The PDK used here is ASAP7 with modified .lib files: the timing, capacitance and power values were changed, while the .lef, .gds and wire RC files are unchanged. All results below are for the modified .lib, and differ from what the original PDK gives.

--- src/rtl/fetch_stage.sv ---
// fetch_stage: instruction-fetch stage feeding the decode stage.
// Holds the PC, presents it to instruction memory, and registers the
// returned word into the IF/ID pipeline register. A redirect (PCsrc) wins
// over flush, and flush wins over stall. A misaligned redirect halts the
// stage with a sticky trap until reset.
//
// Ports:
//   clk, rst     clock, synchronous active-high reset
//   stall        hold PC and IF/ID
//   flush        load a bubble into IF/ID
//   PCsrc        redirect request
//   PCtarget     redirect address
//   imem_addr    current PC to instruction memory
//   imem_rdata   instruction word read combinationally at imem_addr
//   instr_d      IF/ID instruction
//   pc_d         IF/ID PC
//   pcplus4_d    IF/ID PC+4 (link value)
//   valid_d      IF/ID holds a real instruction (0 = bubble)
//   trap         sticky misaligned-redirect flag
//   fetch_count  number of valid instructions loaded into IF/ID
module fetch_stage #(
  parameter logic [31:0] RESET_PC  = 32'h0000_0000,
  parameter logic [31:0] NOP_INSTR = 32'h0000_0013
) (
  input  logic        clk,
  input  logic        rst,
  input  logic        stall,
  input  logic        flush,
  input  logic        PCsrc,
  input  logic [31:0] PCtarget,
  output logic [31:0] imem_addr,
  input  logic [31:0] imem_rdata,
  output logic [31:0] instr_d,
  output logic [31:0] pc_d,
  output logic [31:0] pcplus4_d,
  output logic        valid_d,
  output logic        trap,
  output logic [31:0] fetch_count
);

  typedef enum logic [0:0] {
    RUN  = 1'b0,
    HALT = 1'b1
  } state_t;

  state_t      state;
  logic [31:0] pc;
  logic [31:0] pc_plus4;
  logic        misaligned;

  assign imem_addr  = pc;
  assign pc_plus4   = pc + 32'd4;
  assign misaligned = PCtarget[1:0] != 2'b00;

  always_ff @(posedge clk) begin
    if (rst) begin
      state       <= RUN;
      pc          <= RESET_PC;
      instr_d     <= NOP_INSTR;
      pc_d        <= '0;
      pcplus4_d   <= '0;
      valid_d     <= 1'b0;
      trap        <= 1'b0;
      fetch_count <= '0;
    end else begin
      case (state)
        RUN: begin
          if (PCsrc && misaligned) begin
            // PC stays at the last good address so the faulting fetch point
            // remains observable on imem_addr.
            state   <= HALT;
            trap    <= 1'b1;
            instr_d <= NOP_INSTR;
            valid_d <= 1'b0;
          end else if (PCsrc) begin
            // Redirect overrides stall; the word fetched this cycle is
            // wrong-path, so IF/ID takes a single bubble even if flush is set.
            pc      <= PCtarget;
            instr_d <= NOP_INSTR;
            valid_d <= 1'b0;
          end else if (flush) begin
            instr_d <= NOP_INSTR;
            valid_d <= 1'b0;
            if (!stall) begin
              pc <= pc_plus4;
            end
          end else if (!stall) begin
            pc          <= pc_plus4;
            instr_d     <= imem_rdata;
            pc_d        <= pc;
            pcplus4_d   <= pc_plus4;
            valid_d     <= 1'b1;
            fetch_count <= fetch_count + 32'd1;
          end
        end
        HALT: begin
          // IF/ID was already loaded with a bubble on entry; only rst leaves.
        end
        default: state <= HALT;
      endcase
    end
  end

endmodule

--- config.mk ---
export PLATFORM = asap7
export DESIGN_NAME = fetch_stage
export DESIGN_NICKNAME = d
export VERILOG_FILES = /design/src/rtl/fetch_stage.sv
export SDC_FILE = /design/constraint.sdc
export NUM_CORES = 1
export LEC_CHECK = 0
export BUFFER_PORTS_ARGS = -buffer_cell BUFx2_ASAP7_75t_R
export CAP_MARGIN = 20
export CORE_UTILIZATION = 52
export CORNER = WC
export DETAILED_ROUTE_END_ITERATION = 16
export PLACE_DENSITY = 0.87
export SYNTH_ARGS = -nofsm -noshare
export SYNTH_HDL_FRONTEND = slang
export SYNTH_SLANG_ARGS = --single-unit
export WC_NLDM_LIB_FILES = /design/modified/asap7sc7p5t_AO_RVT_SS_nldm_211120.lib /design/modified/asap7sc7p5t_INVBUF_RVT_SS_nldm_220122.lib /design/modified/asap7sc7p5t_OA_RVT_SS_nldm_211120.lib /design/modified/asap7sc7p5t_SIMPLE_RVT_SS_nldm_211120.lib /design/modified/asap7sc7p5t_SEQ_RVT_SS_nldm_220123.lib
--- constraint.sdc ---
# times in ps, capacitances in fF
create_clock -name clk -period 610 [get_ports clk]
set_input_delay 61 -clock clk [delete_from_list [all_inputs] [get_ports clk]]
set_output_delay 61 -clock clk [all_outputs]
set_load 1 [all_outputs]
--- asap7_excerpts/config.mk ---
# Some lines of asap7/config.mk
# A value set with ?= is a default, which the design's own settings replace.
export DONT_USE_CELLS          = *x1p*_ASAP7* *xp*_ASAP7*
export DONT_USE_CELLS          += SDF* ICG*
export PLACE_DENSITY ?= 0.60
export MIN_ROUTING_LAYER       ?= M2
export MIN_CLK_ROUTING_LAYER   ?= M4
export MAX_ROUTING_LAYER       ?= M7
--- asap7_excerpts/tech.lef ---
# Some lines of asap7/lef/asap7_tech_1x_201209.lef
LAYER M2
  TYPE ROUTING ;
  DIRECTION HORIZONTAL ;
  WIDTH 0.018 ;
  PITCH 0.045 0.036 ;
END M2
LAYER M3
  TYPE ROUTING ;
  DIRECTION VERTICAL ;
  PITCH 0.036 ;
  WIDTH 0.018 ;
END M3
LAYER M4
  TYPE ROUTING ;
  DIRECTION HORIZONTAL ;
  PITCH 0.048 ;
  WIDTH 0.024 ;
END M4
LAYER M5
  TYPE ROUTING ;
  DIRECTION VERTICAL ;
  PITCH 0.048 ;
  WIDTH 0.024 ;
END M5
LAYER M6
  TYPE ROUTING ;
  DIRECTION HORIZONTAL ;
  PITCH 0.064 ;
  WIDTH 0.032 ;
END M6
LAYER M7
  TYPE ROUTING ;
  DIRECTION VERTICAL ;
  PITCH 0.064 ;
  WIDTH 0.032 ;
  TYPE ROUTING ;
  DIRECTION VERTICAL ;
END M7
# Some lines of asap7/lef/asap7sc7p5t_28_R_1x_220121a.lef
SITE asap7sc7p5t
  CLASS CORE ;
  SIZE 0.054 BY 0.270 ;
END asap7sc7p5t
--- asap7_excerpts/setRC.tcl ---
# Some lines of asap7/setRC.tcl
# Resistance in kohm and capacitance in fF, per um of wire. Final timing uses extracted values instead.
set_layer_rc -layer M2 -resistance 4.62311E-02 -capacitance 1.84542E-01
set_layer_rc -layer M3 -resistance 3.63251E-02 -capacitance 1.53955E-01
set_layer_rc -layer M4 -resistance 2.03083E-02 -capacitance 1.89434E-01
set_layer_rc -layer M5 -resistance 1.93005E-02 -capacitance 1.71593E-01
set_layer_rc -layer M6 -resistance 1.18619E-02 -capacitance 1.76146E-01
set_layer_rc -layer M7 -resistance 1.25311E-02 -capacitance 1.47030E-01
set_wire_rc -signal -resistance 3.23151E-02 -capacitance 1.73323E-01
set_wire_rc -clock -resistance 5.13971E-02 -capacitance 1.44549E-01
--- asap7_excerpts/modified/cells.lib ---
/* modified .lib: these are not the original PDK's values */
/* An excerpt, not the whole library; the values are the modified ones that the flow read. It holds,
   for a selection of cell families, the type with the most total area after synthesis (run 1). Some
   cells of the worst setup path after layout (run 1) are included. Delay tables are given for some
   arcs of that path, cut to the rows and columns near its slews and loads. Further tables are
   examples, with their first few index points only. Units and nominal conditions, the same in each
   file, are given once. Everything else is left out. */
/* /design/modified/asap7sc7p5t_AO_RVT_SS_nldm_211120.lib (modified) */
library (asap7sc7p5t_AO_RVT_SS_nldm_211120) {
  delay_model : table_lookup;
  capacitive_load_unit (1,ff);
  leakage_power_unit : "1pW";
  time_unit : "1ps";
  voltage_unit : "1V";
  input_threshold_pct_fall : 50;
  input_threshold_pct_rise : 50;
  nom_voltage : 0.63;
  output_threshold_pct_fall : 50;
  output_threshold_pct_rise : 50;
  slew_lower_threshold_pct_fall : 10;
  slew_lower_threshold_pct_rise : 10;
  slew_upper_threshold_pct_fall : 90;
  slew_upper_threshold_pct_rise : 90;
  lu_table_template (delay_template_7x7_x1) {
    variable_1 : input_net_transition;
    variable_2 : total_output_net_capacitance;
  }
  cell (AO21x1_ASAP7_75t_R) {
    area : 0.08748;
    leakage_power () {
      value : 3334.74;
    }
    pin (Y) {
      direction : output;
      function : "(A1 * A2) + (B)";
      max_capacitance : 46.08;
      timing () {
        related_pin : "A1";
        timing_sense : positive_unate;
        timing_type : combinational;
        cell_rise (delay_template_7x7_x1) {
          index_1 ("5, 10");
          index_2 ("0.72, 1.44");
          values ( \
            "17.6619, 21.4202", \
            "18.5657, 22.3263" \
          );
        }
      }
    }
    pin (A1) {
      direction : input;
      capacitance : 0.612262;
    }
    pin (A2) {
      direction : input;
      capacitance : 0.62862;
    }
    pin (B) {
      direction : input;
      capacitance : 0.629678;
    }
  }
}
/* /design/modified/asap7sc7p5t_INVBUF_RVT_SS_nldm_220122.lib (modified) */
library (asap7sc7p5t_INVBUF_RVT_SS_nldm_211120) {
  lu_table_template (delay_template_7x7_x1) {
    variable_1 : input_net_transition;
    variable_2 : total_output_net_capacitance;
  }
  power_lut_template (power_template_7x7_x1) {
    variable_1 : input_transition_time;
    variable_2 : total_output_net_capacitance;
  }
  cell (BUFx2_ASAP7_75t_R) {
    area : 0.0729;
    leakage_power () {
      value : 2338.52;
    }
    pin (Y) {
      direction : output;
      function : "A";
      max_capacitance : 92.16;
      internal_power () {
        related_pin : "A";
        rise_power (power_template_7x7_x1) {
          index_1 ("5, 10");
          index_2 ("1.44, 2.88, 5.76");
          values ( \
            "0.139673, 0.146034, 0.151013", \
            "0.137742, 0.14389, 0.148922" \
          );
        }
      }
    }
    pin (A) {
      direction : input;
      capacitance : 0.47611;
    }
  }
  cell (BUFx3_ASAP7_75t_R) {
    area : 0.08748;
    pin (Y) {
      direction : output;
      function : "A";
      max_capacitance : 92.16;
      timing () {
        related_pin : "A";
        timing_sense : positive_unate;
        timing_type : combinational;
        cell_fall (delay_template_7x7_x1) {
          index_1 ("40, 80");
          index_2 ("5.76, 11.52, 23.04");
          values ( \
            "54.3729, 66.1689, 88.3762", \
            "67.5485, 79.608, 101.945" \
          );
        }
      }
    }
    pin (A) {
      direction : input;
      capacitance : 0.552445;
    }
  }
  cell (INVx1_ASAP7_75t_R) {
    area : 0.04374;
    leakage_power () {
      value : 721.301;
    }
    pin (Y) {
      direction : output;
      function : "!A";
      max_capacitance : 46.08;
      timing () {
        related_pin : "A";
        timing_sense : negative_unate;
        timing_type : combinational;
        cell_rise (delay_template_7x7_x1) {
          index_1 ("5, 10");
          index_2 ("0.72, 1.44, 2.88");
          values ( \
            "8.84307, 13.0147, 21.252", \
            "10.4179, 14.6183, 22.8651" \
          );
        }
      }
      internal_power () {
        related_pin : "A";
        rise_power (power_template_7x7_x1) {
          index_1 ("5, 10, 20");
          index_2 ("0.72, 1.44");
          values ( \
            "0.0805379, 0.0817811", \
            "0.0782356, 0.0800077", \
            "0.0755976, 0.0768228" \
          );
        }
      }
    }
    pin (A) {
      direction : input;
      capacitance : 0.781334;
    }
  }
}
/* /design/modified/asap7sc7p5t_OA_RVT_SS_nldm_211120.lib (modified) */
library (asap7sc7p5t_OA_RVT_SS_nldm_211120) {
  lu_table_template (delay_template_7x7_x1) {
    variable_1 : input_net_transition;
    variable_2 : total_output_net_capacitance;
  }
  cell (OA211x2_ASAP7_75t_R) {
    area : 0.11664;
    leakage_power () {
      value : 4511.89;
    }
    pin (Y) {
      direction : output;
      function : "(A1 * B * C) + (A2 * B * C)";
      max_capacitance : 92.16;
    }
    pin (A1) {
      direction : input;
      capacitance : 0.429892;
    }
    pin (A2) {
      direction : input;
      capacitance : 0.457333;
    }
    pin (B) {
      direction : input;
      capacitance : 0.346695;
    }
    pin (C) {
      direction : input;
      capacitance : 0.356398;
    }
  }
  cell (OA21x2_ASAP7_75t_R) {
    area : 0.10206;
    pin (Y) {
      direction : output;
      function : "(A1 * B) + (A2 * B)";
      max_capacitance : 92.16;
      timing () {
        related_pin : "A2";
        timing_sense : positive_unate;
        timing_type : combinational;
        cell_fall (delay_template_7x7_x1) {
          index_1 ("40, 80");
          index_2 ("1.44, 2.88");
          values ( \
            "49.2362, 54.8251", \
            "60.2393, 66.0382" \
          );
        }
      }
    }
    pin (A1) {
      direction : input;
      capacitance : 0.487355;
    }
    pin (A2) {
      direction : input;
      capacitance : 0.515778;
    }
    pin (B) {
      direction : input;
      capacitance : 0.505028;
    }
  }
}
/* /design/modified/asap7sc7p5t_SIMPLE_RVT_SS_nldm_211120.lib (modified) */
library (asap7sc7p5t_SIMPLE_RVT_SS_nldm_211120) {
  lu_table_template (delay_template_7x7_x1) {
    variable_1 : input_net_transition;
    variable_2 : total_output_net_capacitance;
  }
  cell (AND2x2_ASAP7_75t_R) {
    area : 0.08748;
    leakage_power () {
      value : 2506.89;
    }
    pin (Y) {
      direction : output;
      function : "(A * B)";
      max_capacitance : 92.16;
      timing () {
        related_pin : "A";
        timing_sense : positive_unate;
        timing_type : combinational;
        cell_rise (delay_template_7x7_x1) {
          index_1 ("5, 10, 20");
          index_2 ("1.44, 2.88, 5.76");
          values ( \
            "28.0483, 33.6723, 43.5778", \
            "29.4617, 35.0829, 44.9954", \
            "32.0583, 37.662, 47.5714" \
          );
        }
      }
    }
    pin (A) {
      direction : input;
      capacitance : 0.60412;
    }
    pin (B) {
      direction : input;
      capacitance : 0.662024;
    }
  }
  cell (NAND2x1_ASAP7_75t_R) {
    area : 0.08748;
    leakage_power () {
      value : 2029.6;
    }
    pin (Y) {
      direction : output;
      function : "(!A) + (!B)";
      max_capacitance : 46.08;
      timing () {
        related_pin : "A";
        timing_sense : negative_unate;
        timing_type : combinational;
        cell_rise (delay_template_7x7_x1) {
          index_1 ("5, 10");
          index_2 ("0.72, 1.44");
          values ( \
            "11.0202, 14.5146", \
            "12.2307, 15.7551" \
          );
        }
      }
    }
    pin (A) {
      direction : input;
      capacitance : 1.22087;
    }
    pin (B) {
      direction : input;
      capacitance : 1.22027;
    }
  }
  cell (NOR2x1_ASAP7_75t_R) {
    area : 0.08748;
    leakage_power () {
      value : 2542.76;
    }
    pin (Y) {
      direction : output;
      function : "(!A * !B)";
      max_capacitance : 46.08;
      timing () {
        related_pin : "B";
        timing_sense : negative_unate;
        timing_type : combinational;
        cell_rise (delay_template_7x7_x1) {
          index_1 ("20, 40");
          index_2 ("0.72, 1.44");
          values ( \
            "16.5138, 21.2471", \
            "20.4932, 26.8619" \
          );
        }
      }
    }
    pin (A) {
      direction : input;
      capacitance : 1.19406;
    }
    pin (B) {
      direction : input;
      capacitance : 1.21368;
    }
  }
  cell (OR3x1_ASAP7_75t_R) {
    area : 0.08748;
    leakage_power () {
      value : 1538.23;
    }
    pin (Y) {
      direction : output;
      function : "(A) + (B) + (C)";
      max_capacitance : 46.08;
      timing () {
        related_pin : "A";
        timing_sense : positive_unate;
        timing_type : combinational;
        cell_fall (delay_template_7x7_x1) {
          index_1 ("80, 160, 320");
          index_2 ("5.76, 11.52");
          values ( \
            "76.5802, 101.209", \
            "88.3917, 113.534", \
            "105.343, 130.604" \
          );
        }
      }
    }
    pin (A) {
      direction : input;
      capacitance : 0.626064;
    }
    pin (B) {
      direction : input;
      capacitance : 0.582429;
    }
    pin (C) {
      direction : input;
      capacitance : 0.583023;
    }
  }
  cell (OR5x1_ASAP7_75t_R) {
    area : 0.11664;
    pin (Y) {
      direction : output;
      function : "(A) + (B) + (C) + (D) + (E)";
      max_capacitance : 46.08;
      timing () {
        related_pin : "C";
        timing_sense : positive_unate;
        timing_type : combinational;
        cell_fall (delay_template_7x7_x1) {
          index_1 ("40, 80");
          index_2 ("2.88, 5.76, 11.52");
          values ( \
            "78.9304, 94.4658, 121.052", \
            "84.5454, 100.043, 126.686" \
          );
        }
      }
    }
    pin (A) {
      direction : input;
      capacitance : 0.550686;
    }
    pin (B) {
      direction : input;
      capacitance : 0.495602;
    }
    pin (C) {
      direction : input;
      capacitance : 0.493841;
    }
    pin (D) {
      direction : input;
      capacitance : 0.4953;
    }
    pin (E) {
      direction : input;
      capacitance : 0.537704;
    }
  }
  cell (XNOR2x2_ASAP7_75t_R) {
    area : 0.16038;
    leakage_power () {
      value : 5575.93;
    }
    pin (Y) {
      direction : output;
      function : "(A * B) + (!A * !B)";
      max_capacitance : 92.16;
      timing () {
        related_pin : "A";
        timing_sense : positive_unate;
        timing_type : combinational;
        when : "B";
        cell_rise (delay_template_7x7_x1) {
          index_1 ("5, 10");
          index_2 ("1.44, 2.88");
          values ( \
            "39.3156, 46.5713", \
            "40.9472, 48.2055" \
          );
        }
      }
    }
    pin (A) {
      direction : input;
      capacitance : 0.902191;
    }
    pin (B) {
      direction : input;
      capacitance : 0.858791;
    }
  }
}
/* /design/modified/asap7sc7p5t_SEQ_RVT_SS_nldm_220123.lib (modified) */
library (asap7sc7p5t_SEQ_RVT_SS_nldm_220123) {
  lu_table_template (delay_template_7x7) {
    variable_1 : input_net_transition;
    variable_2 : total_output_net_capacitance;
  }
  power_lut_template (passive_power_template_7x1) {
    variable_1 : input_transition_time;
  }
  cell (DFFHQNx1_ASAP7_75t_R) {
    area : 0.2916;
    leakage_power () {
      value : 4627.91;
    }
    pin (QN) {
      direction : output;
      function : "IQN";
      max_capacitance : 46.08;
      timing () {
        related_pin : "CLK";
        timing_sense : non_unate;
        timing_type : rising_edge;
        cell_fall (delay_template_7x7) {
          index_1 ("10, 20, 40, 80");
          index_2 ("2.88, 5.76");
          values ( \
            "111.503, 134.547", \
            "115.87, 138.924", \
            "124.135, 147.193", \
            "136.991, 160.047" \
          );
        }
      }
    }
    pin (CLK) {
      direction : input;
      capacitance : 0.598495;
      internal_power () {
        when : "(!D * !QN)";
        fall_power (passive_power_template_7x1) {
          index_1 ("5, 10, 20");
          values ( \
            "0.528023, 0.525563, 0.520769" \
          );
        }
      }
    }
    pin (D) {
      direction : input;
      capacitance : 0.703133;
    }
    ff (IQN,IQNN) {
      clocked_on : "CLK";
      next_state : "!D";
    }
  }
}
The following results are with the modified .lib, not the original.
# Cells and area after synthesis (run 1), for the excerpt's cell types
synth_cell_usage:
  columns: ["lib_cell", "n", "total_area_um2"]
  rows:
  - ["DFFHQNx1", 161, 46.948]
  - ["BUFx2", 119, 8.675]
  - ["INVx1", 174, 7.611]
  - ["OA211x2", 59, 6.882]
  - ["AND2x2", 70, 6.124]
  - ["NAND2x1", 68, 5.949]
  - ["XNOR2x2", 37, 5.934]
  - ["AO21x1", 50, 4.374]
  - ["OR3x1", 39, 3.412]
  - ["OA21x2", 17, 1.735]
  - ["NOR2x1", 18, 1.575]
  - ["OR5x1", 12, 1.400]
  - ["BUFx3", 7, 0.612]
  - ["types not in the excerpt (17)", 156, 18.225]
  - ["all cells", 987, 119.454]

# Worst setup path after layout (run 1), arc by arc
# With extracted wires. A load is pins plus wire; the timer also models wire resistance, so a delay can differ from the table's value at that load.
layout_path_start:
  path_type: "register to register"
  launch_clock_arrival_ps: 147.3
layout_arcs:
  columns: ["lib_cell", "pins", "edge_in_out", "input_wire_delay_ps", "in_slew_ps", "load_fF", "cell_delay_ps"]
  rows:
  - ["DFFHQNx1", "CLK -> QN", "rise -> fall", 0.0, 31.0, 3.43, 124.7]
  - ["OR5x1", "C -> Y", "fall -> fall", 0.3, 74.0, 7.16, 104.8]
  - ["OR3x1", "A -> Y", "fall -> fall", 1.7, 81.8, 6.07, 77.6]
  - ["BUFx3", "A -> Y", "fall -> fall", 0.4, 64.1, 8.88, 68.3]
  - ["OA21x2", "A2 -> Y", "fall -> fall", 1.0, 46.8, 1.36, 50.8]
  - ["OR3x1", "C -> Y", "fall -> fall", 0.1, 20.4, 0.56, 38.8]
  - ["OA21x2", "B -> Y", "fall -> fall", 0.0, 17.2, 1.24, 30.4]
  - ["NOR2x1", "B -> Y", "fall -> rise", 0.0, 20.3, 0.73, 16.6]
layout_capture:
  arrival_time_ps: 663.0
  t_required_ps: 724.5
  slack_ps: 61.5

The following results are with the modified .lib, not the original.
==> results of run 1 <==
[cell type report]
cell class	instances	area (sq um)	area share, %
multi-input cells	522	55.0	38.0
flip-flops and latches	161	46.9	32.4
repair buffers	361	27.1	18.7
inverters	174	7.65	5.28
clock buffers	24	4.27	2.95
well taps	110	3.21	2.21
clock inverters	7	0.642	0.443
[registers in the layout, indices dropped and copies added (netlist names)]
register	cells
trap	1
imem_addr	32
fetch_count	32
state	1
pc_d	32
valid_d	1
pcplus4_d	30
instr_d	32
[power by group through the flow]
| stage | clock (mW) | combinational [mW] | sequential [mW] |
|---|---|---|---|
| 2_1_floorplan | 0 | 0.0631 | 0.319 |
| 3_3_place_gp | 0 | 0.0768 | 0.321 |
| 3_5_place_dp | 0 | 0.0773 | 0.321 |
| 4_1_cts | 0.232 | 0.0868 | 0.310 |
| 5_1_grt | 0.241 | 0.0914 | 0.310 |
| 6_report | 0.231 | 0.0873 | 0.310 |
[worst min-delay path by stage]
stage | from | endpoint | slack [ps] | cells past startpoint
final | rst | fetch_count[14] | 4 | 4
after detailed placement | pcplus4_d[20] | pcplus4_d[20] | 96 | 1
after CTS | PCtarget[9] | imem_addr[9] | 0.1 | 4
after floorplan | imem_rdata[0] | instr_d[0] | 68 | 2
after global routing | imem_rdata[4] | instr_d[4] | 0.04 | 5
after global placement | pcplus4_d[20] | pcplus4_d[20] | 97 | 1
[metrics by stage]
step	area, sq um	hold slack, ps	instances	worst slack (ps)	power (mW)
floorplan	119	68.1	987	49.9	0.382
global placement	132	96.9	1218	83.9	0.398
detailed placement	132	95.6	1218	76.6	0.398
CTS	145	0.139	1355	66.2	0.629
global route	145	0.0369	1359	54.3	0.642
finish	145	3.51	1359	61.5	0.629
[cell families (layout without fill, tap and decap cells)]
logic type / after synthesis / in the layout / synth area share [%]
buffers and inverters: 304 / 566 / 14.6
xor gates and xnor gates: 40 / 40 / 5.41
AOI/OAI and AO/OA: 205 / 205 / 19.5
and+or+nand+nor: 277 / 277 / 21.1
DFF: 161 / 161 / 39.3
[per-layer routing]
| layer | vias up | track usage, % | share of wire [%] |
|---|---|---|---|
| M1 | 3634 | - | - |
| M2 | 4810 | 25.5 | 37 |
| M3 | 699 | 22.0 | 47 |
| M4 | 103 | 4.09 | 13 |
| M5 | 0 | 2.67 | 3.0 |
| M6 | 0 | 0 | 0 |
| M7 | - | 0 | 0 |
[cell usage in the layout (no fill, tap or decap), drive strengths merged]
master / instances
DFFHQN: 161
AO211: 1
OR4: 25
OAI21: 13
BUF: 385
AO21: 50
AO22: 31
INV: 181
OR5: 12
OA21: 17
AOI211: 4
AO221: 4
AND4: 3
NOR2: 18
OAI22: 3
XNOR2: 40
AND3: 17
NAND2: 68
AO32: 2
AND5: 1
AND2: 70
AOI21: 20
OR3: 39
AO31: 1
OR2: 21
OA211: 59
NOR3: 3
[worst reg2reg max path, stage by stage (launching register included)]
cell      delay (ps)
DFFHQNx1         125
OR5x1            105
OR3x1             79
BUFx3             69
OA21x2            52
OR3x1             39
OA21x2            30
NOR2x1            17
==> flow_metrics.env, run 1 <==
export IMPL_status="complete, no violations"
export IMPL_grt_max_degree=51
export IMPL_crit_buf_inv=1
export IMPL_hold_violations=0
export IMPL_critical_path_cell_chain="OR5x1, OR3x1, BUFx3, OA21x2, OR3x1, OA21x2, NOR2x1"
export IMPL_design_portCount=231
export IMPL_cellPowerDensity_nw_per_um2=4340
export IMPL_n_antenna_cell=0
export IMPL_clockPowerShare_pct=36.8
export IMPL_firstDrtPassIters=4
export IMPL_ant_nets=0
export IMPL_syn_cell_area_sq_um=119
export IMPL_avgSynthCellArea_sq_um=0.121
export IMPL_p_sw_share_pct=25.9
export IMPL_yosysSeqAreaShare_pct=39.3
export IMPL_io_buffers=230
export IMPL_r2r_setup_slack_ps=62
export IMPL_grt_pass1_vias=8817
export IMPL_h_tree_depth=4
export IMPL_cts_resized=0
export IMPL_wl_m3_microns=1300
export IMPL_skew_ps=10.6
export IMPL_route_detailed_drc=0
export IMPL_min_period_ps=548
export IMPL_tightestPinTransition_ps=231
export IMPL_rsz0062_at_grt="no"
export IMPL_clkSlewWorstSetupHoldPaths_ps=31
export IMPL_grt_overflow=0
export IMPL_layout_drive_gt1_share_pct=48.0
export IMPL_critPathRequiredTime_ps=724
export IMPL_critical_path_top_delay_family="simple AND/OR/NAND/NOR gates"
export IMPL_wl_per_cell_microns=2.02
export IMPL_period_share_pct=89.9
export IMPL_cts_setup_buffers=0
export IMPL_grt_first_pass_wirelength_microns=4330
export IMPL_root_buffer="BUFx4"
export IMPL_cp_depth=7
export IMPL_die_w_microns=17.2
export IMPL_yosysWarnings=1
export IMPL_syn_inst=987
export IMPL_core_area_sq_um=225
export IMPL_rr_endpoint="pcplus4_d[13]"
export IMPL_synthArstFlopShare_pct=0
export IMPL_m2_length_microns=1020
export IMPL_m4RoutedLength_microns=348
export IMPL_cts_hold_buf=106
export IMPL_yosysUniqueCellTypes=30
export IMPL_max_freq_mhz=1820
export IMPL_start_util_pct=53.2
export IMPL_setup_viol=0
export IMPL_ys_top_cells_by_count="174 x INVx1, 161 x DFFHQNx1, 119 x BUFx2"
export IMPL_seqPwrFrac_pct=49.3
export IMPL_cts_buffers=17
export IMPL_r2r_cells=7
export IMPL_row_count=55
export IMPL_startpoint="imem_addr[4]"
export IMPL_syn_nets=1056
export IMPL_switching_power_uw=163
export IMPL_clockBufferDepth=2
export IMPL_p_int_uw=463
export IMPL_n_fill_cell=1053
export IMPL_critPathLaunchType="flop"
export IMPL_comb_power_share_pct=13.9
export IMPL_path_class="reg2reg"
export IMPL_post_synth_top_area_fraction_pct=39.3
export IMPL_synth_most_common_cell="INVx1"
export IMPL_irDropWorstVdd_mv=1.78
export IMPL_detailroute_via_count=9246
export IMPL_cts_tree="done"
export IMPL_end_kind="flop"
export IMPL_die_h_microns=17.2
export IMPL_p_leak_nw=2910
export IMPL_utilization_pct=64.5
export IMPL_routed_via_density=6.80
export IMPL_r2r_start="imem_addr[4]"
export IMPL_yosys_top_cells_area="DFFHQNx1 39%, BUFx2 7.3%, INVx1 6.4%"
export IMPL_die_area_sq_um=294
export IMPL_timing_setup_tns_ps=0
export IMPL_drt_iter0_drc=131
export IMPL_wirelength_microns=2750
export IMPL_holdCritPathClass="in2reg"
export IMPL_area_growth_pct=21.3
export IMPL_slew_headroom_pct=27.8
export IMPL_cp_endpoint="pcplus4_d[13]"
export IMPL_grt_use_total_pct=11.1
export IMPL_cp_slowest_cell="DFFHQNx1"
export IMPL_synth_area_leader_cell="DFFHQNx1"
export IMPL_hpwl_microns=1890
export IMPL_critical_path_arrival_ps=663
export IMPL_layout_nets=1306
export IMPL_max_stage_delay_ps=125
export IMPL_gp_congestion=0.561
export IMPL_max_cap_violations=0
export IMPL_slew_violations=0
export IMPL_cts_sinks=161
export IMPL_clock_latency_ps=150
export IMPL_yosys_most_used_dff="DFFHQNx1"
export IMPL_ys_seq_elements=161
export IMPL_cp_max_fo=8
(Power assumes the default switching activity.)
==> inputs of run 2 (changes only) <==
--- a/config.mk
+++ b/config.mk
@@ -7,10 +7,12 @@
 export LEC_CHECK = 0
 export BUFFER_PORTS_ARGS = -buffer_cell BUFx2_ASAP7_75t_R
 export CAP_MARGIN = 20
-export CORE_UTILIZATION = 52
+export CELL_PAD_IN_SITES_DETAIL_PLACEMENT = 2
+export CELL_PAD_IN_SITES_GLOBAL_PLACEMENT = 2
+export CORE_UTILIZATION = 34
 export CORNER = WC
 export DETAILED_ROUTE_END_ITERATION = 16
-export PLACE_DENSITY = 0.87
+export PLACE_DENSITY = 0.9
 export SYNTH_ARGS = -nofsm -noshare
 export SYNTH_HDL_FRONTEND = slang
 export SYNTH_SLANG_ARGS = --single-unit
The following results are with the modified .lib, not the original.
==> flow_metrics.env, run 2 (synthesis gave the netlist of run 1 again) <==
export IMPL_layout_common_cells="350 x BUFx2, 172 x INVx1, 161 x DFFHQNx1, 70 x AND2x2, 68 x NAND2x1"
export IMPL_io_buffers=230
export IMPL_clock_latency_ps=155
export IMPL_row_count=69
export IMPL_min_path_cells=6
export IMPL_m2_usage_pct=20.8
export IMPL_drt_iter0_drc=155
export IMPL_critPathRequiredTime_ps=730
export IMPL_final_cell_count_no_fill=1402
export IMPL_start_util_pct=34.3
export IMPL_r2r_start="imem_addr[4]"
export IMPL_cellPowerDensity_nw_per_um2=4450
export IMPL_clockBufferDepth=2
export IMPL_timing_setup_tns_ps=0
export IMPL_cts_tree="done"
export IMPL_grt_use_total_pct=10.2
export IMPL_die_w_microns=20.7
export IMPL_gp_congestion=0.533
export IMPL_route_detailed_drc=0
export IMPL_max_cap_violations=0
export IMPL_grt_max_degree=68
export IMPL_period_share_pct=90.7
export IMPL_utilization_pct=42.3
export IMPL_seq_area_sq_um=46.9
export IMPL_clkSlewWorstSetupHoldPaths_ps=34
export IMPL_grt_use_m4_pct=3.59
export IMPL_die_area_sq_um=430
export IMPL_hold_violations=0
export IMPL_core_area_sq_um=348
export IMPL_critical_path_arrival_ps=673
export IMPL_holdCritPathClass="in2reg"
export IMPL_multiInputGateArea_sq_um=55.0
export IMPL_n_antenna_cell=0
export IMPL_status="complete, no violations"
export IMPL_min_period_ps=553
export IMPL_detailroute_via_count=9467
export IMPL_area_growth_pct=23.3
export IMPL_dp_cells=1249
export IMPL_layout_nets=1321
export IMPL_wirelength_microns=3650
export IMPL_cts_setup_buffers=0
export IMPL_irDropWorstVdd_mv=1.68
export IMPL_die_h_microns=20.7
export IMPL_setup_viol=0
export IMPL_grt_busiest_layer="M3"
export IMPL_skew_ps=10.7
export IMPL_layout_commonest_cell="BUFx2"
export IMPL_n_fill_cell=2234
export IMPL_grt_first_pass_wirelength_microns=5470
export IMPL_cts_buffers=17
export IMPL_routed_via_density=6.75
export IMPL_design_portCount=231
export IMPL_grt_overflow=0
export IMPL_use_m3_pct=22.2
export IMPL_r2r_cells=7
export IMPL_root_buffer="BUFx4"
export IMPL_grt_pass1_vias=9640
export IMPL_h_tree_depth=4
export IMPL_cts_sinks=161
export IMPL_end_kind="flop"
export IMPL_layout_drive_gt1_share_pct=48.7
export IMPL_wl_per_cell_microns=2.61
export IMPL_p_leak_nw=2940
export IMPL_rsz0062_at_grt="no"
export IMPL_cp_max_fo=8
export IMPL_slew_headroom_pct=17.0
export IMPL_startpoint="imem_addr[4]"
export IMPL_slew_violations=0
export IMPL_hp_start="PCtarget[18]"
export IMPL_hpwl_microns=2330
export IMPL_critPathLaunchType="flop"
export IMPL_path_class="reg2reg"
export IMPL_ant_nets=0
export IMPL_firstDrtPassIters=4
export IMPL_tightestPinTransition_ps=266
export IMPL_max_freq_mhz=1810
[run 2: cell count changes in the layout (fill, tap and decap cells not counted), sizes merged]
cell	previous run	this run
BUF	385	401
INV	181	180
[run 2: final cells by class]
class,instances,area share [%]
Clock inverter,6,0.346
Inverter,174,5.20
Sequential cell,161,31.9
Tap cell,138,2.73
Clock buffer,25,3.40
Timing Repair Buffer,376,19.1
Multi-Input combinational cell,522,37.4
[run 2: critical path, stage by stage, from the launching register on]
cell and delay (ps):
DFFHQNx1 126, OR5x1 104, OR3x1 79, BUFx3 71
OA21x2 52, OR3x1 39, OA21x2 30, NOR2x1 17
[run 2: repair_timing]
action / 4_1_cts / 5_1_grt
hold endpoints to repair: 68 / 4
resized for setup: 0 / 0
hold buffers: 118 / 4
[run 2: per-layer routing]
metal / up-vias / wire length, microns / part of all wire, %
M1: 3661 / - / -
M2: 5198 / 1380 / 38
M3: 492 / 1870 / 51
M4: 116 / 296 / 8.1
M5: 0 / 107 / 2.9
M6: 0 / 0 / 0
M7: - / 0 / 0
[run 2: final timing paths]
path	to	slack, ps
hold reg to reg	pcplus4_d[20]	100
setup / recovery	pcplus4_d[13]	57
hold / removal	imem_addr[18]	11
setup reg to reg	pcplus4_d[13]	57
[run 2: metrics by stage]
| step | cell area [sq um] | total power [mW] | hold WS, ps | worst slack, ps |
|---|---|---|---|---|
| 3_5_place_dp | 133 | 0.401 | 98.5 | 72.5 |
| 4_1_cts | 147 | 0.656 | 0.176 | 61.1 |
| 5_1_grt | 147 | 0.670 | 0.507 | 48.1 |
| 2_1_floorplan | 119 | 0.382 | 68.1 | 49.9 |
| 6_report | 147 | 0.655 | 11.1 | 56.8 |
| 3_3_place_gp | 133 | 0.400 | 97.1 | 76.9 |
[run 2: power breakdown]
| group | switching (mW) | internal, mW |
|---|---|---|
| combinational | 0.0444 | 0.0447 |
| sequential | 0.00841 | 0.301 |
| clock | 0.117 | 0.137 |
==> inputs of run 3 (changes only) <==
--- a/config.mk
+++ b/config.mk
@@ -5,7 +5,7 @@
 export SDC_FILE = /design/constraint.sdc
 export NUM_CORES = 1
 export LEC_CHECK = 0
-export BUFFER_PORTS_ARGS = -buffer_cell BUFx2_ASAP7_75t_R
+export BUFFER_PORTS_ARGS = -buffer_cell BUFx4_ASAP7_75t_R
 export CAP_MARGIN = 20
 export CELL_PAD_IN_SITES_DETAIL_PLACEMENT = 2
 export CELL_PAD_IN_SITES_GLOBAL_PLACEMENT = 2
The following results are with the modified .lib, not the original.
==> flow_metrics.env, run 3 (synthesis gave the netlist of run 1 again) <==
export IMPL_status="complete, no violations"
export IMPL_cts_sinks=161
export IMPL_comb_power_share_pct=14.8
export IMPL_drt_iter0_drc=153
export IMPL_setup_viol=0
export IMPL_routed_via_density=6.77
export IMPL_wl_per_cell_microns=2.56
export IMPL_detailroute_via_count=9381
export IMPL_root_buffer="BUFx4"
export IMPL_cp_slowest_cell="DFFHQNx1"
export IMPL_p_int_uw=500
export IMPL_dp_cells=1251
export IMPL_cp_depth=7
export IMPL_r2r_cells=7
export IMPL_firstDrtPassIters=4
export IMPL_final_cell_count_no_fill=1385
export IMPL_holdCritPathClass="in2reg"
export IMPL_gp_congestion=0.535
export IMPL_m2_usage_pct=21.1
export IMPL_seqPwrFrac_pct=46.8
export IMPL_crit_buf_inv=1
export IMPL_clockPowerShare_pct=38.4
export IMPL_path_class="reg2reg"
export IMPL_use_m3_pct=20.4
export IMPL_cts_tree="done"
export IMPL_h_tree_depth=4
export IMPL_slew_headroom_pct=23.7
export IMPL_min_path_cells=5
export IMPL_max_stage_delay_ps=126
export IMPL_wirelength_microns=3550
export IMPL_period_share_pct=89.7
export IMPL_critPathRequiredTime_ps=731
export IMPL_layout_nets=1305
export IMPL_layout_commonest_cell="BUFx4"
export IMPL_placed_area_sq_um=140
export IMPL_clock_latency_ps=151
export IMPL_design_portCount=231
export IMPL_clockBufferDepth=2
export IMPL_min_period_ps=547
export IMPL_tightestPinTransition_ps=244
export IMPL_core_area_sq_um=348
export IMPL_p_sw_share_pct=24.2
export IMPL_critical_path_cell_chain="OR5x1, OR3x1, BUFx3, OA21x2, OR3x1, OA21x2, NOR2x1"
export IMPL_irDropWorstVdd_mv=1.87
export IMPL_post_route_cell_area_sq_um=153
export IMPL_grt_pass1_vias=9218
export IMPL_timing_setup_tns_ps=0
export IMPL_power_uw=663
export IMPL_grt_max_degree=53
export IMPL_p_leak_nw=3330
export IMPL_cts_setup_buffers=0
export IMPL_skew_ps=10.1
export IMPL_layout_drive_gt1_share_pct=48.0
export IMPL_grt_first_pass_wirelength_microns=5300
export IMPL_die_h_microns=20.7
export IMPL_grt_use_m4_pct=3.35
export IMPL_critical_path_top_delay_family="simple AND/OR/NAND/NOR gates"
export IMPL_critical_path_arrival_ps=668
export IMPL_max_cap_violations=0
export IMPL_cellPowerDensity_nw_per_um2=4340
export IMPL_n_antenna_cell=0
export IMPL_end_kind="flop"
export IMPL_ant_nets=0
export IMPL_clkSlewWorstSetupHoldPaths_ps=32
export IMPL_critPathLaunchType="flop"
export IMPL_cp_max_fo=8
export IMPL_row_count=69
export IMPL_max_freq_mhz=1830
export IMPL_r2r_setup_slack_ps=63
export IMPL_route_detailed_drc=0
export IMPL_hold_violations=0
export IMPL_hp_start="PCtarget[2]"
export IMPL_switching_power_uw=160
export IMPL_r2r_start="imem_addr[4]"
export IMPL_start_util_pct=34.3
export IMPL_slew_violations=0
export IMPL_rr_endpoint="pcplus4_d[13]"
export IMPL_hold_end="imem_addr[2]"
export IMPL_io_buffers=230
export IMPL_grt_busiest_layer="M2"
export IMPL_die_area_sq_um=430
export IMPL_area_growth_pct=28.0
export IMPL_rsz0062_at_grt="no"
export IMPL_layout_common_cells="231 x BUFx4, 172 x INVx1, 161 x DFFHQNx1, 104 x BUFx2, 70 x AND2x2"
export IMPL_grt_overflow=0
export IMPL_cts_resized=0
export IMPL_hpwl_microns=2390
export IMPL_grt_use_total_pct=9.75
export IMPL_cts_buffers=17
export IMPL_die_w_microns=20.7
==> run 3: cell count changes in the layout (fill, tap and decap cells not counted), sizes merged <==
| cell | delta |
|---|---|
| BUF | -13 |
| INV | -4 |
==> run 3: how the worst max path moves through the flow <==
stage,from,to,slack [ps]
after floorplan,imem_addr[6],imem_addr[21],50
after global placement,state,fetch_count[29],77
after detailed placement,imem_addr[4],pcplus4_d[13],70
after CTS,imem_addr[4],pcplus4_d[13],61
after global routing,imem_addr[4],pcplus4_d[13],45
final,imem_addr[4],pcplus4_d[13],63
==> run 3: cell type report <==
| class | count | area, sq um |
|---|---|---|
| fill | 2196 | 195 |
| tap | 138 | 4.02 |
| timing repair buffer | 360 | 33.7 |
| clock inverter | 2 | 0.160 |
| inverter | 174 | 7.65 |
| multi-input combinational | 522 | 55.0 |
| sequential | 161 | 46.9 |
| clock buffer | 28 | 5.44 |
==> run 3: worst register-to-register path: cells and delay by family (launching register included) <==
family / cells / stage delay, ps
simple gates: 4 / 237
compound gates: 2 / 82
buf+inv: 1 / 70
flops: 1 / 126
==> run 3: metal layers <==
layer  up-vias  routed length, microns
M2        5164                    1390
M5           0                      97
M6           0                       0
M1        3630                       -
M4         115                     278
M3         472                    1790
M7           -                       0
==> run 3: metrics by stage <==
step,hold slack [ps],worst slack (ps),utilization [%]
after global placement,104,77.2,40.1
after floorplan,68.1,49.9,-
after global routing,0.255,45.3,43.9
final,9.32,63.0,43.9
after CTS,0.0361,60.6,43.6
after detailed placement,103,69.6,40.1
==> run 3: power by group through the flow <==
stage / clock (mW) / sequential [mW] / combinational [mW]
finish: 0.255 / 0.310 / 0.0985
global route: 0.266 / 0.311 / 0.103
CTS: 0.258 / 0.310 / 0.0971
detailed placement: 0 / 0.321 / 0.0888
global placement: 0 / 0.321 / 0.0879
floorplan: 0 / 0.319 / 0.0631
==> run 3: repair_timing <==
action | in CTS | in global routing
hold buffers | 87 | 17
endpoints found under the hold margin | 64 | 17
setup endpoints to repair | 0 | 0
